`src/rtl/vigna_prefetch.sv`:
```
// vigna_prefetch: DEPTH-entry instruction prefetch queue for vigna RV32I.
// Speaks i_valid/i_ready toward memory and valid/ready toward the core.
module vigna_prefetch #(
  parameter int          DEPTH      = 4,
  parameter logic [31:0] RESET_ADDR = 32'h0000_0000
) (
  input  logic                         clk,
  input  logic                         resetn,
  output logic                         i_valid,
  input  logic                         i_ready,
  output logic [31:0]                  i_addr,
  input  logic [31:0]                  i_rdata,
  output logic                         f_valid,
  input  logic                         f_ready,
  output logic [31:0]                  f_inst,
  output logic [31:0]                  f_pc,
  input  logic                         redir,
  input  logic [31:0]                  redir_addr,
  output logic [$clog2(DEPTH+1)-1:0]   occupancy
);

  localparam int PW = $clog2(DEPTH);
  localparam int CW = $clog2(DEPTH+1);
  localparam logic [CW-1:0] FULL = CW'(DEPTH);

  typedef enum logic [1:0] {
    IDLE    = 2'd0,
    REQ     = 2'd1,
    DISCARD = 2'd2
  } state_t;

  state_t          state;
  state_t          state_nx;
  logic [31:0]     pc_mem   [DEPTH];
  logic [31:0]     inst_mem [DEPTH];
  logic [PW-1:0]   rd_ptr;
  logic [PW-1:0]   wr_ptr;
  logic [CW-1:0]   count;
  logic [CW-1:0]   count_nx;
  logic [31:0]     fetch_addr;
  logic [31:0]     pend_addr;
  logic [31:0]     redir_al;
  logic            push;
  logic            pop;
  logic            room;

  assign redir_al = redir_addr & ~32'h3;
  assign push     = (state == REQ) & i_ready & ~redir;
  assign pop      = (count != '0) & f_ready & ~redir;
  assign room     = count_nx < FULL;

  always_comb begin
    count_nx = count;
    if (redir)
      count_nx = '0;
    else if (push & ~pop)
      count_nx = count + CW'(1);
    else if (pop & ~push)
      count_nx = count - CW'(1);
  end

  always_ff @(posedge clk) begin
    if (!resetn)
      state <= IDLE;
    else
      state <= state_nx;
  end

  always_comb begin
    state_nx = state;
    unique case (state)
      IDLE:
        if (redir || room)
          state_nx = REQ;
      REQ:
        if (redir)
          state_nx = i_ready ? REQ : DISCARD;
        else if (i_ready && !room)
          state_nx = IDLE;
      DISCARD:
        if (i_ready)
          state_nx = REQ;
      default:
        state_nx = IDLE;
    endcase
  end

  always_comb begin
    i_valid   = (state != IDLE);
    i_addr    = fetch_addr;
    f_valid   = (count != '0);
    f_inst    = '0;
    f_pc      = '0;
    occupancy = count;
    if (f_valid) begin
      f_inst = inst_mem[rd_ptr];
      f_pc   = pc_mem[rd_ptr];
    end
  end

  always_ff @(posedge clk) begin
    if (!resetn) begin
      count      <= '0;
      rd_ptr     <= '0;
      wr_ptr     <= '0;
      fetch_addr <= RESET_ADDR;
      pend_addr  <= '0;
    end else begin
      count <= count_nx;
      if (redir)
        rd_ptr <= wr_ptr;
      else if (pop)
        rd_ptr <= rd_ptr + PW'(1);
      if (push)
        wr_ptr <= wr_ptr + PW'(1);
      // i_addr is fetch_addr, so it stays put until the bus completes
      unique case (state)
        IDLE:
          if (redir)
            fetch_addr <= redir_al;
        REQ:
          if (i_ready)
            fetch_addr <= redir ? redir_al : fetch_addr + 32'd4;
          else if (redir)
            pend_addr <= redir_al;
        DISCARD:
          if (i_ready)
            fetch_addr <= redir ? redir_al : pend_addr;
          else if (redir)
            pend_addr <= redir_al;
        default: ;
      endcase
    end
  end

  always_ff @(posedge clk) begin
    if (push) begin
      pc_mem[wr_ptr]   <= fetch_addr;
      inst_mem[wr_ptr] <= i_rdata;
    end
  end

endmodule

```
`config.mk`:
```
export PLATFORM = asap7
export DESIGN_NAME = vigna_prefetch
export DESIGN_NICKNAME = d
export VERILOG_FILES = /design/src/rtl/vigna_prefetch.sv
export SDC_FILE = /design/constraint.sdc
export NUM_CORES = 1
export LEC_CHECK = 0
export BUFFER_PORTS_ARGS = -buffer_cell BUFx2_ASAP7_75t_R
export CAP_MARGIN = 0
export CORE_MARGIN = 1.2
export CORE_UTILIZATION = 34
export CORNER = BC
export DETAILED_ROUTE_END_ITERATION = 8
export MAX_ROUTING_LAYER = M5
export PLACE_DENSITY = 0.55
export SETUP_SLACK_MARGIN = 2.0
export SYNTH_ARGS = -nofsm -noshare
export SYNTH_HDL_FRONTEND = slang
export SYNTH_SLANG_ARGS = --single-unit
```
`constraint.sdc`:
```
# times in ps, capacitances in fF
create_clock -name clk -period 310 [get_ports clk]
set_input_delay 31 -clock clk [delete_from_list [all_inputs] [get_ports clk]]
set_output_delay 31 -clock clk [all_outputs]
set_load 5 [all_outputs]
```
# Word level (Yosys, flattened, before mapping)
# Memory sizes are Yosys's and may differ from the RTL's. A register that Yosys moved wholly into a read port is not among the register bits.
# Index checks and enable logic that the tools add are counted.
[totals] ram_bits=256 ff_bits=73 output_inout_bits=101 n_memories=2
[classes] n_eq_ne=7 n_lt_le_gt_ge=1 muxes=25 n_bitwise=10 reduce_logical=12 n_addsub=5
[mem_list] name="inst_mem" depth=4 width=32 read_ports=1 rd_ports_with_merged_regs=1 wr=1 line_no="35" rtl="logic [31:0] inst_mem [DEPTH];"
[mem_list] name="pc_mem" depth=4 width=32 read_ports=1 rd_ports_with_merged_regs=1 wr=1 line_no="34" rtl="logic [31:0] pc_mem [DEPTH];"
[op_table] operator="$mux W32" count=7
[op_table] operator="$pmux W32 S3" count=1
[op_table] operator="$add A32 B3 Y32 const B" count=1
[op_table] operator="$mux W2" count=11
[op_table] operator="$mux W3" count=3
[op_table] operator="$ne A2 B2 Y1 const B" count=4
[op_table] operator="$and A1 B1 Y1" count=6
[op_table] operator="$pmux W2 S3" count=1
[op_table] operator="$reduce_bool A3 Y1" count=2
[op_table] operator="$add A2 B1 Y2 const B" count=2
[op_table] operator="$not A1 Y1" count=4
[op_table] operator="$reduce_and A4 Y1" count=1
[op_table] operator="$reduce_bool A2 Y1" count=2
[op_table] operator="$add A3 B1 Y3 const B" count=1
[op_table] operator="$lt A3 B3 Y1 const B" count=1
[op_table] operator="$ne A3 B2 Y1 const B" count=1
[op_table] operator="$reduce_and A3 Y1" count=1
[op_table] operator="$sub A3 B1 Y3 const B" count=1
[op_table] operator="$eq A2 B1 Y1 const B" count=1
[op_table] operator="$eq A2 B2 Y1 const B" count=1
[op_table] operator="$logic_not A2 Y1" count=1
[op_table] operator="$mux W1" count=2
[op_table] operator="$reduce_and A2 Y1" count=1
[op_table] operator="$reduce_or A2 Y1" count=1
[op_table] operator="3 further kinds" count=3

# Longest topological paths before layout
# Gate-level depths: netlist of the first run.
[logic_depth] ltp_word=14 mapped_depth=9 ltp_nobuf=6

# Worst setup path before layout of the first run
# No wires, ideal clock.
[synth_path] kind="flip-flop to flip-flop" start="register fetch_addr[3] (netlist: i_addr[3])" end="register fetch_addr[27] (netlist: i_addr[27])" stages_incl_launch_ff=7 arrival_time_ps=242.3 path_slack_ps=60.6 setup_ps=7.0 t_required_ps=303.0 path_buffers=0 path_cell_list="DFFHQNx1 > OR3x1 > OR5x1 > OR5x1 > OR5x1 > OA211x2 > OA21x2"
[synth_via] elab_chain_len=4
[synth_lines] element="start, declared" line_no="40" rtl="logic [31:0] fetch_addr;"
[synth_lines] element="start signal, assigned" line_no="120" rtl="fetch_addr <= redir_al;"
[synth_lines] element="start signal, assigned" line_no="123" rtl="fetch_addr <= redir ? redir_al : fetch_addr + 32'd4;"
[synth_lines] element="start signal, assigned" line_no="128" rtl="fetch_addr <= redir ? redir_al : pend_addr;"
[synth_lines] element="$add A32 B3 Y32" line_no="123"
[synth_lines] element="$mux W32" line_no="123"
[synth_lines] element="$mux W32" line_no="122" rtl="if (i_ready)"
[synth_lines] element="$pmux W32 S3" line_no="117" rtl="unique case (state)"
# Every way passes these cells. The select of a mux whose other input is x is not followed.
# A chain may end at the register's enable or synchronous reset.

==> results of run 1 <==
## repair_timing
item / 4_1_cts / 5_1_grt
endpoints found under the hold margin: 179 / 8
setup endpoints to repair: 46 / 41
setup buffers: 1 / 0
resized for setup: 0 / 2
hold buffers: 179 / 4
## cells in the mapped netlist
cell	number
AOI21x1	6
NAND3x1	1
OAI22x1	2
AO221x1	4
AOI221x1	8
OR5x1	11
BUFx2	150
NAND2x1	322
OR4x1	11
AO21x1	166
DFFHQNx1	331
OAI21x1	10
OR3x1	22
OR2x2	7
AND2x2	77
INVx1	205
AOI211x1	4
NOR2x1	73
AO32x1	8
BUFx6f	1
AOI22x1	13
OA211x2	174
XNOR2x2	7
OA21x2	229
AO22x1	46
AND3x1	25
## metrics by stage
step	worst slack (ps)	area (µm²)
floorplan	60.63	238.4
CTS	5.456	275.1
detailed placement	43.06	252.5
finish	13.93	275.4
global placement	44.17	252.5
global route	3.510	275.4
## registers in the layout (all words and copies together) (netlist names), named ones only
signal / count
i_addr: 32
inst_mem: 128
occupancy: 3
pc_mem: 128
pend_addr: 32
rd_ptr: 2
state: 2
wr_ptr: 2
## worst max-delay path, cell delays in order (launching register included)
cell and delay, ps:
DFFHQNx1 40, BUFx4 46, OA211x2 52, OA21x2 18, BUFx2 19
## cell usage in the layout, fill, tap and decap left out, types with 21 or more instances in the layout
cell        n
INVx1     204
OA21x2    229
AND2x2     77
NOR2x1     73
BUFx3      31
DFFHQNx1  329
OA211x2   174
AO21x1    166
NAND2x1   322
AO22x1     46
AND3x1     24
BUFx2     353
BUFx6f     21
## layer usage
layer	vias to the layer above	GRT usage, %
M1	6995	-
M2	9546	19.38
M3	693	15.85
M4	103	1.539
M5	0	1.340
M6	0	-
M7	-	-
## cells by family after synthesis
logic type	synth area share, %
AO/OA/AOI/OAI	30.26
XOR/XNOR	0.4709
buffers and inverters	8.409
flip-flops	40.49
AND/OR/NAND/NOR	20.38
## power by group through the flow
stage          combinational (µW)  clock [µW]  sequential, µW
3_3_place_gp                  938           0            2210
5_1_grt                      1060        1480            2170
6_report                     1010        1410            2160
2_1_floorplan                 833           0            2190
4_1_cts                      1010        1440            2160
3_5_place_dp                  947           0            2210
## cell type report
class	count	area share, %
Clock buffer	32	3.182
Clock inverter	4	0.2170
Inverter	205	3.261
Multi-Input combinational cell	1226	44.31
Sequential cell	331	35.06
Tap cell	243	2.573
Timing Repair Buffer	403	11.40
## how the worst min path moves through the flow
stage,from,endpoint,slack (ps),cells after the start
3_5_place_dp,i_addr[31]$_SDFFE_PN0P_,i_addr[31]$_SDFFE_PN0P_,41,1
3_3_place_gp,i_addr[31]$_SDFFE_PN0P_,i_addr[31]$_SDFFE_PN0P_,40,1
6_report,i_rdata[16],inst_mem[3][16]$_DFFE_PP_,4,4
2_1_floorplan,i_rdata[10],inst_mem[2][10]$_DFFE_PP_,35,1
5_1_grt,i_rdata[11],inst_mem[2][11]$_DFFE_PP_,0.2,4
4_1_cts,i_rdata[18],inst_mem[2][18]$_DFFE_PP_,0.01,4
==> out/results.ini, run 1 <==
[worst_setup_path]
crit-reg2reg-launch=state[0]$_SDFFE_PN0P_
crit_path_start_kind=register
reg2reg_depth=8
path_max_fanout=64
arrival_ps=265
critPathKind=reg2out
critPathRequiredTime_ps=279
r2r-end=pend_addr[25]$_SDFFE_PN0P_
ff2ff_setup_slack_ps=26
crit_path_end=f_inst[12]
critical_path.endpoint_type=primary output

[cts]
cts.sinks=331
cts_tree=built
cts_root_buf=BUFx8
clkLatencyLatePin_ps=71
clkTransAtPathRegs_ps=17
cts_made_buffers=20
clk_path_buf_depth=3
h-tree-depth=1

[routing]
drc=0
vias=17340
drt_pass1_iterations=4
drt-vias-per-instance=7.094
wl_m2_um=2449
m3_length_um=2629
wl_per_cell_um=2.281
drt_iter0_drc=320
top_layer_used=M5
antenna_left=0
m4WireLength_um=370
wl_um=5575

[timing]
fmax_ghz=3.378
hold_viol=0
relSlewSlack_pct=62.54
rsz0062_at_grt=no
setup-tns-final_ps=0
setup_viol=0
fin_crit_sh_pct=95.51
worst_slew_pin_slew_ps=119.9
drv_slew=0
skew_ps=8.200
hold_slack_ps=3.878
min_period_ps=296.1

[min_path]
hold_class=in2reg

[status]
status=finished, final reports clean

[die]
io_pins=170
initial_core_util_pct=34.47
fp-row-count=97
die-area_um2=834.0
die_h_um=28.88
die_width_um=28.88
coreArea_um2=691.6

[power_and_ir_drop]
p_int_uw=3371
switching_power_uw=1212
max-vdd-ir-drop_uv=6185
power_density_mw_per_mm2=16640
p_clk_share_pct=30.8
power_frac_seq_pct=47.2
combPwrFrac_pct=22.0
leakage_uw=0.1799
finalPower_uw=4584
swShare_pct=26.45

[finish]
seqCellArea_um2=96.56
num-nets-final=2256
antenna_cells=0
drive_gt1_share_pct=42.80
layout.cells.non_filler=2444
multi_input_area_um2=122.0
area_growth_pct=15.53
finish.utilization_pct=39.82
fillers=3415

[place]
dp.cells=2224
dpl.hpwl_um=3623
place.gp.congestion=0.5906
io_buffers=167

[synth]
syn_nets=1982
yosysSeqAreaShare_pct=40.49
yosysWarnings=1
synth.distinct_cells=26
synth_area_um2=238.4
syn_area_per_cell_um2=0.1246
synth_top_area_share_pct=40.49
ys_ff_latch=331
synthTopCellsByArea=DFFHQNx1, NAND2x1, OA21x2
yosysTopAreaCell=DFFHQNx1
synthCells=1913

[grt]
grt_pass1_vias=16040
groute.usage.overall_pct=10.21
grt_max_degree=65
grt_overflow=0
grt_pass1_wl_um=8563

[run]
maxCapViolations=0

(Power assumes the default switching activity.)
==> inputs of run 2 (changes only) <==
- RECOVER_POWER: unset -> 50
==> run 2 against run 1 <==
Non-clock buffer count did not move. Global-route usage did not move. Worst setup slack got worse by 1.1 ps. Largest cell class unchanged.
==> out/results.ini, run 2 (synthesis gave the netlist of run 1 again) <==
[die]
initial_core_util_pct=34.47
fp-row-count=97
coreArea_um2=691.6
die-area_um2=834.0
io_pins=170
die_width_um=28.88
die_h_um=28.88

[timing]
hold_slack_ps=3.882
rsz0062_at_grt=no
drv_slew=0
min_period_ps=297.1
relSlewSlack_pct=49.50
setup_viol=0
worst_slew_pin_slew_ps=161.6
hold_viol=0
fin_crit_sh_pct=95.85
final.setup.worst_slack_ps=12.87
skew_ps=8.316
fmax_ghz=3.366
setup-tns-final_ps=0

[power_and_ir_drop]
max-vdd-ir-drop_uv=6187
power_density_mw_per_mm2=16670
finalPower_uw=4582
leakage_uw=0.1784

[place]
place_area_um2=252.5
io_buffers=167
dpl_worst_slack_ps=43.06
place.gp.congestion=0.5906
dpl.hpwl_um=3623

[worst_setup_path]
arrival_ps=266
critical_path.endpoint_type=primary output
path_max_fanout=39
crit_path_start_kind=register
critPathRequiredTime_ps=279
critPathKind=reg2out
ff2ff_setup_slack_ps=20

[routing]
drt-vias-per-instance=7.109
drt_iter0_drc=317
antenna_left=0
drc=0
wl_um=5574
drt_pass1_iterations=4
wl_per_cell_um=2.281
vias=17370

[grt]
groute.usage.overall_pct=10.21
grtUsagem3_pct=15.85
grt_pass1_wl_um=8563
busiest_layer=M2
use_m4_pct=1.539
grt_pass1_vias=16040
grt_max_degree=65
grt_overflow=0
m2_usage_pct=19.38

[finish]
num-nets-final=2256
area_growth_pct=15.30
final_cell_mix=BUFx2, DFFHQNx1, NAND2x1
largestRegisters=inst_mem x128, pc_mem x128
fillers=3417
final_area_um2=274.9
antenna_cells=0
layout_commonest_cell=BUFx2
drive_gt1_share_pct=42.57

[cts]
clkLatencyLatePin_ps=71
cts_made_buffers=20
h-tree-depth=1
cts.sinks=331
cts_root_buf=BUFx8
cts_tree=built
clkTransAtPathRegs_ps=17
clk_path_buf_depth=3

[status]
status=finished, final reports clean

[run]
maxCapViolations=0

[min_path]
hold_class=in2reg

[run 2: cell count changes in the layout (fill, tap and decap cells not counted)]
cell	previous run	this run
BUFx3	31	19
BUFx2	353	369
BUFx6f	21	17
DFFHQNx1	329	330
DFFHQNx2	1	0
OR3x1	18	22
OR3x2	4	0
[run 2: layout make-up]
class	count	area, µm²	area share (%)
inverter	205	8.981	3.267
clock inverter	4	0.5978	0.2175
clock buffer	32	8.763	3.188
sequential	331	96.55	35.12
timing repair buffer	403	30.92	11.25
tap	243	7.086	2.578
multi-input combinational	1226	122.0	44.37
[run 2: layer usage]
layer	routed length (µm)	vias up
M1	-	6995
M2	2453	9592
M3	2629	683
M4	365	104
M5	126	0
M6	0	0
M7	0	-
[run 2: path summary, 6_finish.rpt]
kind                                              start  cells after the start                          to
worst max register to register    state[0]$_SDFFE_PN0P_                      8  pend_addr[25]$_SDFFE_PN0P_
worst min-delay path                        i_rdata[16]                      4   inst_mem[3][16]$_DFFE_PP_
worst max-delay path            occupancy[2]$_SDFF_PN0_                      4                  f_inst[11]
worst min register to register  i_addr[31]$_SDFFE_PN0P_                      1     i_addr[31]$_SDFFE_PN0P_
[run 2: stage by stage]
step,cells,utilization (%)
CTS,2440,39.78
floorplan,1913,-
detailed placement,2224,36.52
finish,2444,39.75
global placement,2224,36.52
global route,2444,39.75
[run 2: what timing repair did]
action                                 4_1_cts  5_1_grt
setup buffers                                1        0
hold buffers                               179        4
endpoints found under the hold margin      179        8
pin swaps                                    0        0
resized for setup                            0        2
setup endpoints to repair                   46       41
[run 2: where the power goes]
group / internal [µW] / switching [µW] / total, µW
Sequential: 1970 / 195 / 2160
Combinational: 598 / 409 / 1010
Clock: 805 / 609 / 1410
Total: 3370 / 1210 / 4580
[run 2: critical path: stages, from the launching register on]
cell and delay [ps]:
DFFHQNx1 55, NAND3x2 25, BUFx3 35, OA21x2 28, BUFx2 20
==> inputs of run 3 (changes only) <==
--- a/config.mk
+++ b/config.mk
@@ -13,5 +13,4 @@
 export DETAILED_ROUTE_END_ITERATION = 8
 export MAX_ROUTING_LAYER = M5
-export PLACE_DENSITY = 0.55
 export RECOVER_POWER = 50
 export SETUP_SLACK_MARGIN = 2.0
==> constraint.sdc (replaced) <==
# times in ps, capacitances in fF
create_clock -name clk -period 310 [get_ports clk]
set_input_delay 46.5 -clock clk [delete_from_list [all_inputs] [get_ports clk]]
set_output_delay 46.5 -clock clk [all_outputs]
set_load 5 [all_outputs]
==> run 3 against run 2 <==
Sequential share of layout area is 1.0 points higher. Non-clock buffer count is 110 lower. Total power is 4.2% lower. Via count is 2.8% lower. Critical path depth stayed put. Clock power is 11% lower. First-iteration DRC count is 19% higher. Combinational power is 4% lower. Core utilization is 1.1 points lower. Flip-flop and latch count stayed put. Wire length is 2.5% lower. Global-route usage is 0.30 points lower.
==> out/results.ini, run 3 (synthesis gave the netlist of run 1 again) <==
[power_and_ir_drop]
p_clk_share_pct=28.6
swShare_pct=27.03
combPwrFrac_pct=22.1
power_frac_seq_pct=49.3
switching_power_uw=1186
max-vdd-ir-drop_uv=5943
finalPower_uw=4389
p_int_uw=3203
power_density_mw_per_mm2=16420
leakage_uw=0.1765

[routing]
wl_per_cell_um=2.331
drt_iter0_drc=378
drt_pass1_iterations=4
drc=0
antenna_left=0
drt-vias-per-instance=7.245
wl_um=5437
vias=16900

[place]
place.gp.congestion=0.5996
place_area_um2=252.0
io_buffers=167
dpl.hpwl_um=3578

[finish]
layout_commonest_cell=DFFHQNx1
drive_gt1_share_pct=39.83
final_area_um2=267.3
num-nets-final=2145
antenna_cells=0
fillers=3267
largestRegisters=inst_mem x128, pc_mem x128
area_growth_pct=12.12
final_cell_mix=DFFHQNx1, NAND2x1, BUFx2

[cts]
h-tree-depth=1
clk_path_buf_depth=3
cts_made_buffers=19
cts.sinks=331
clkTransAtPathRegs_ps=20
cts_root_buf=BUFx8
cts_tree=built
clkLatencyLatePin_ps=70

[grt]
grt_pass1_wl_um=8320
grt_pass1_vias=15510
grt_overflow=0
groute.usage.overall_pct=9.904
grt_max_degree=65

[die]
io_pins=170
die_width_um=28.88
die_h_um=28.88
fp-row-count=97
coreArea_um2=691.6
initial_core_util_pct=34.47
die-area_um2=834.0

[worst_setup_path]
critPathKind=reg2out
critPathRequiredTime_ps=264
cp_num_buf_inv=2
cp_slowest_cell=DFFHQNx3
critical_path.endpoint_type=primary output
path_max_fanout=55
arrival_ps=261
crit_path_start_kind=register
timing.critical_path.max_delay_family=flip-flops
path_cells=BUFx12f > OA211x2 > OA21x2 > BUFx2
cp_slowest_stage_delay_ps=60

[timing]
rsz0062_at_grt=yes
relSlewSlack_pct=47.73
drv_slew=0
fin_crit_sh_pct=99.35
min_period_ps=308.0
skew_ps=7.946
fmax_ghz=3.247
hold_viol=0
setup_viol=0
worst_slew_pin_slew_ps=167.3

[run]
maxCapViolations=0

[status]
status=finished, final reports clean

[min_path]
hold_class=in2reg

-- run 3: per-stage QoR --
| step | cells | setup WS (ps) | utilization, % | hold WS, ps | setup TNS (ps) |
|---|---|---|---|---|---|
| after floorplan | 1913 | 59.04 | - | 39.07 | 0 |
| after global placement | 2217 | 40.68 | 36.44 | 40.28 | 0 |
| after detailed placement | 2217 | 37.90 | 36.44 | 40.23 | 0 |
| after CTS | 2314 | 1.228 | 38.29 | 0.06524 | 0 |
| after global routing | 2332 | -4.784 | 38.65 | 0.3646 | -65.29 |
| final | 2332 | 2.017 | 38.65 | 2.520 | 0 |
-- run 3: timing repair --
action,CTS,global route
hold buffers,62,1
hold endpoints to repair,158,1
resized for setup,10,55
setup buffers,1,13
gates cloned,0,4
pin swaps,4,38
endpoints found under the setup margin,45,63
-- run 3: worst paths after layout --
| check | startpoint | to | slack [ps] | depth (start not counted) |
|---|---|---|---|---|
| setup reg to reg | state[1]$_SDFFE_PN0P_ | inst_mem[3][26]$_DFFE_PP_ | 17 | 6 |
| setup / recovery | register | f_pc[9] | 2 | 4 |
| hold reg to reg | i_addr[31]$_SDFFE_PN0P_ | i_addr[31]$_SDFFE_PN0P_ | 41 | 1 |
| hold / removal | i_rdata[16] | inst_mem[0][16]$_DFFE_PP_ | 3 | 3 |
-- run 3: cell type report --
cell class	count	area (µm²)	share of cell area, %
Clock inverter	4	0.3645	0.1364
Tap cell	243	7.086	2.651
Inverter	205	8.996	3.366
Timing Repair Buffer	293	24.61	9.208
Clock buffer	30	7.407	2.771
Sequential cell	331	96.55	36.12
Multi-Input combinational cell	1226	122.3	45.75
-- run 3: routing by layer --
| layer | up-vias | routed length, µm | track usage, % |
|---|---|---|---|
| M1 | 6772 | - | - |
| M2 | 9298 | 2350 | 18.99 |
| M3 | 728 | 2542 | 15.23 |
| M4 | 98 | 425 | 1.686 |
| M5 | 0 | 118 | 1.087 |
| M6 | 0 | 0 | - |
| M7 | - | 0 | - |
-- run 3: tightest hold or removal path: stages --
cell,delay [ps]
BUFx2,10
BUFx2,15
AO21x1,15
-- run 3: power groups by stage --
stage	sequential, µW	combinational (µW)	clock, µW
2_1_floorplan	2190	833	0
3_3_place_gp	2210	937	0
3_5_place_dp	2210	947	0
4_1_cts	2160	969	1270
5_1_grt	2180	1020	1320
6_report	2160	971	1250
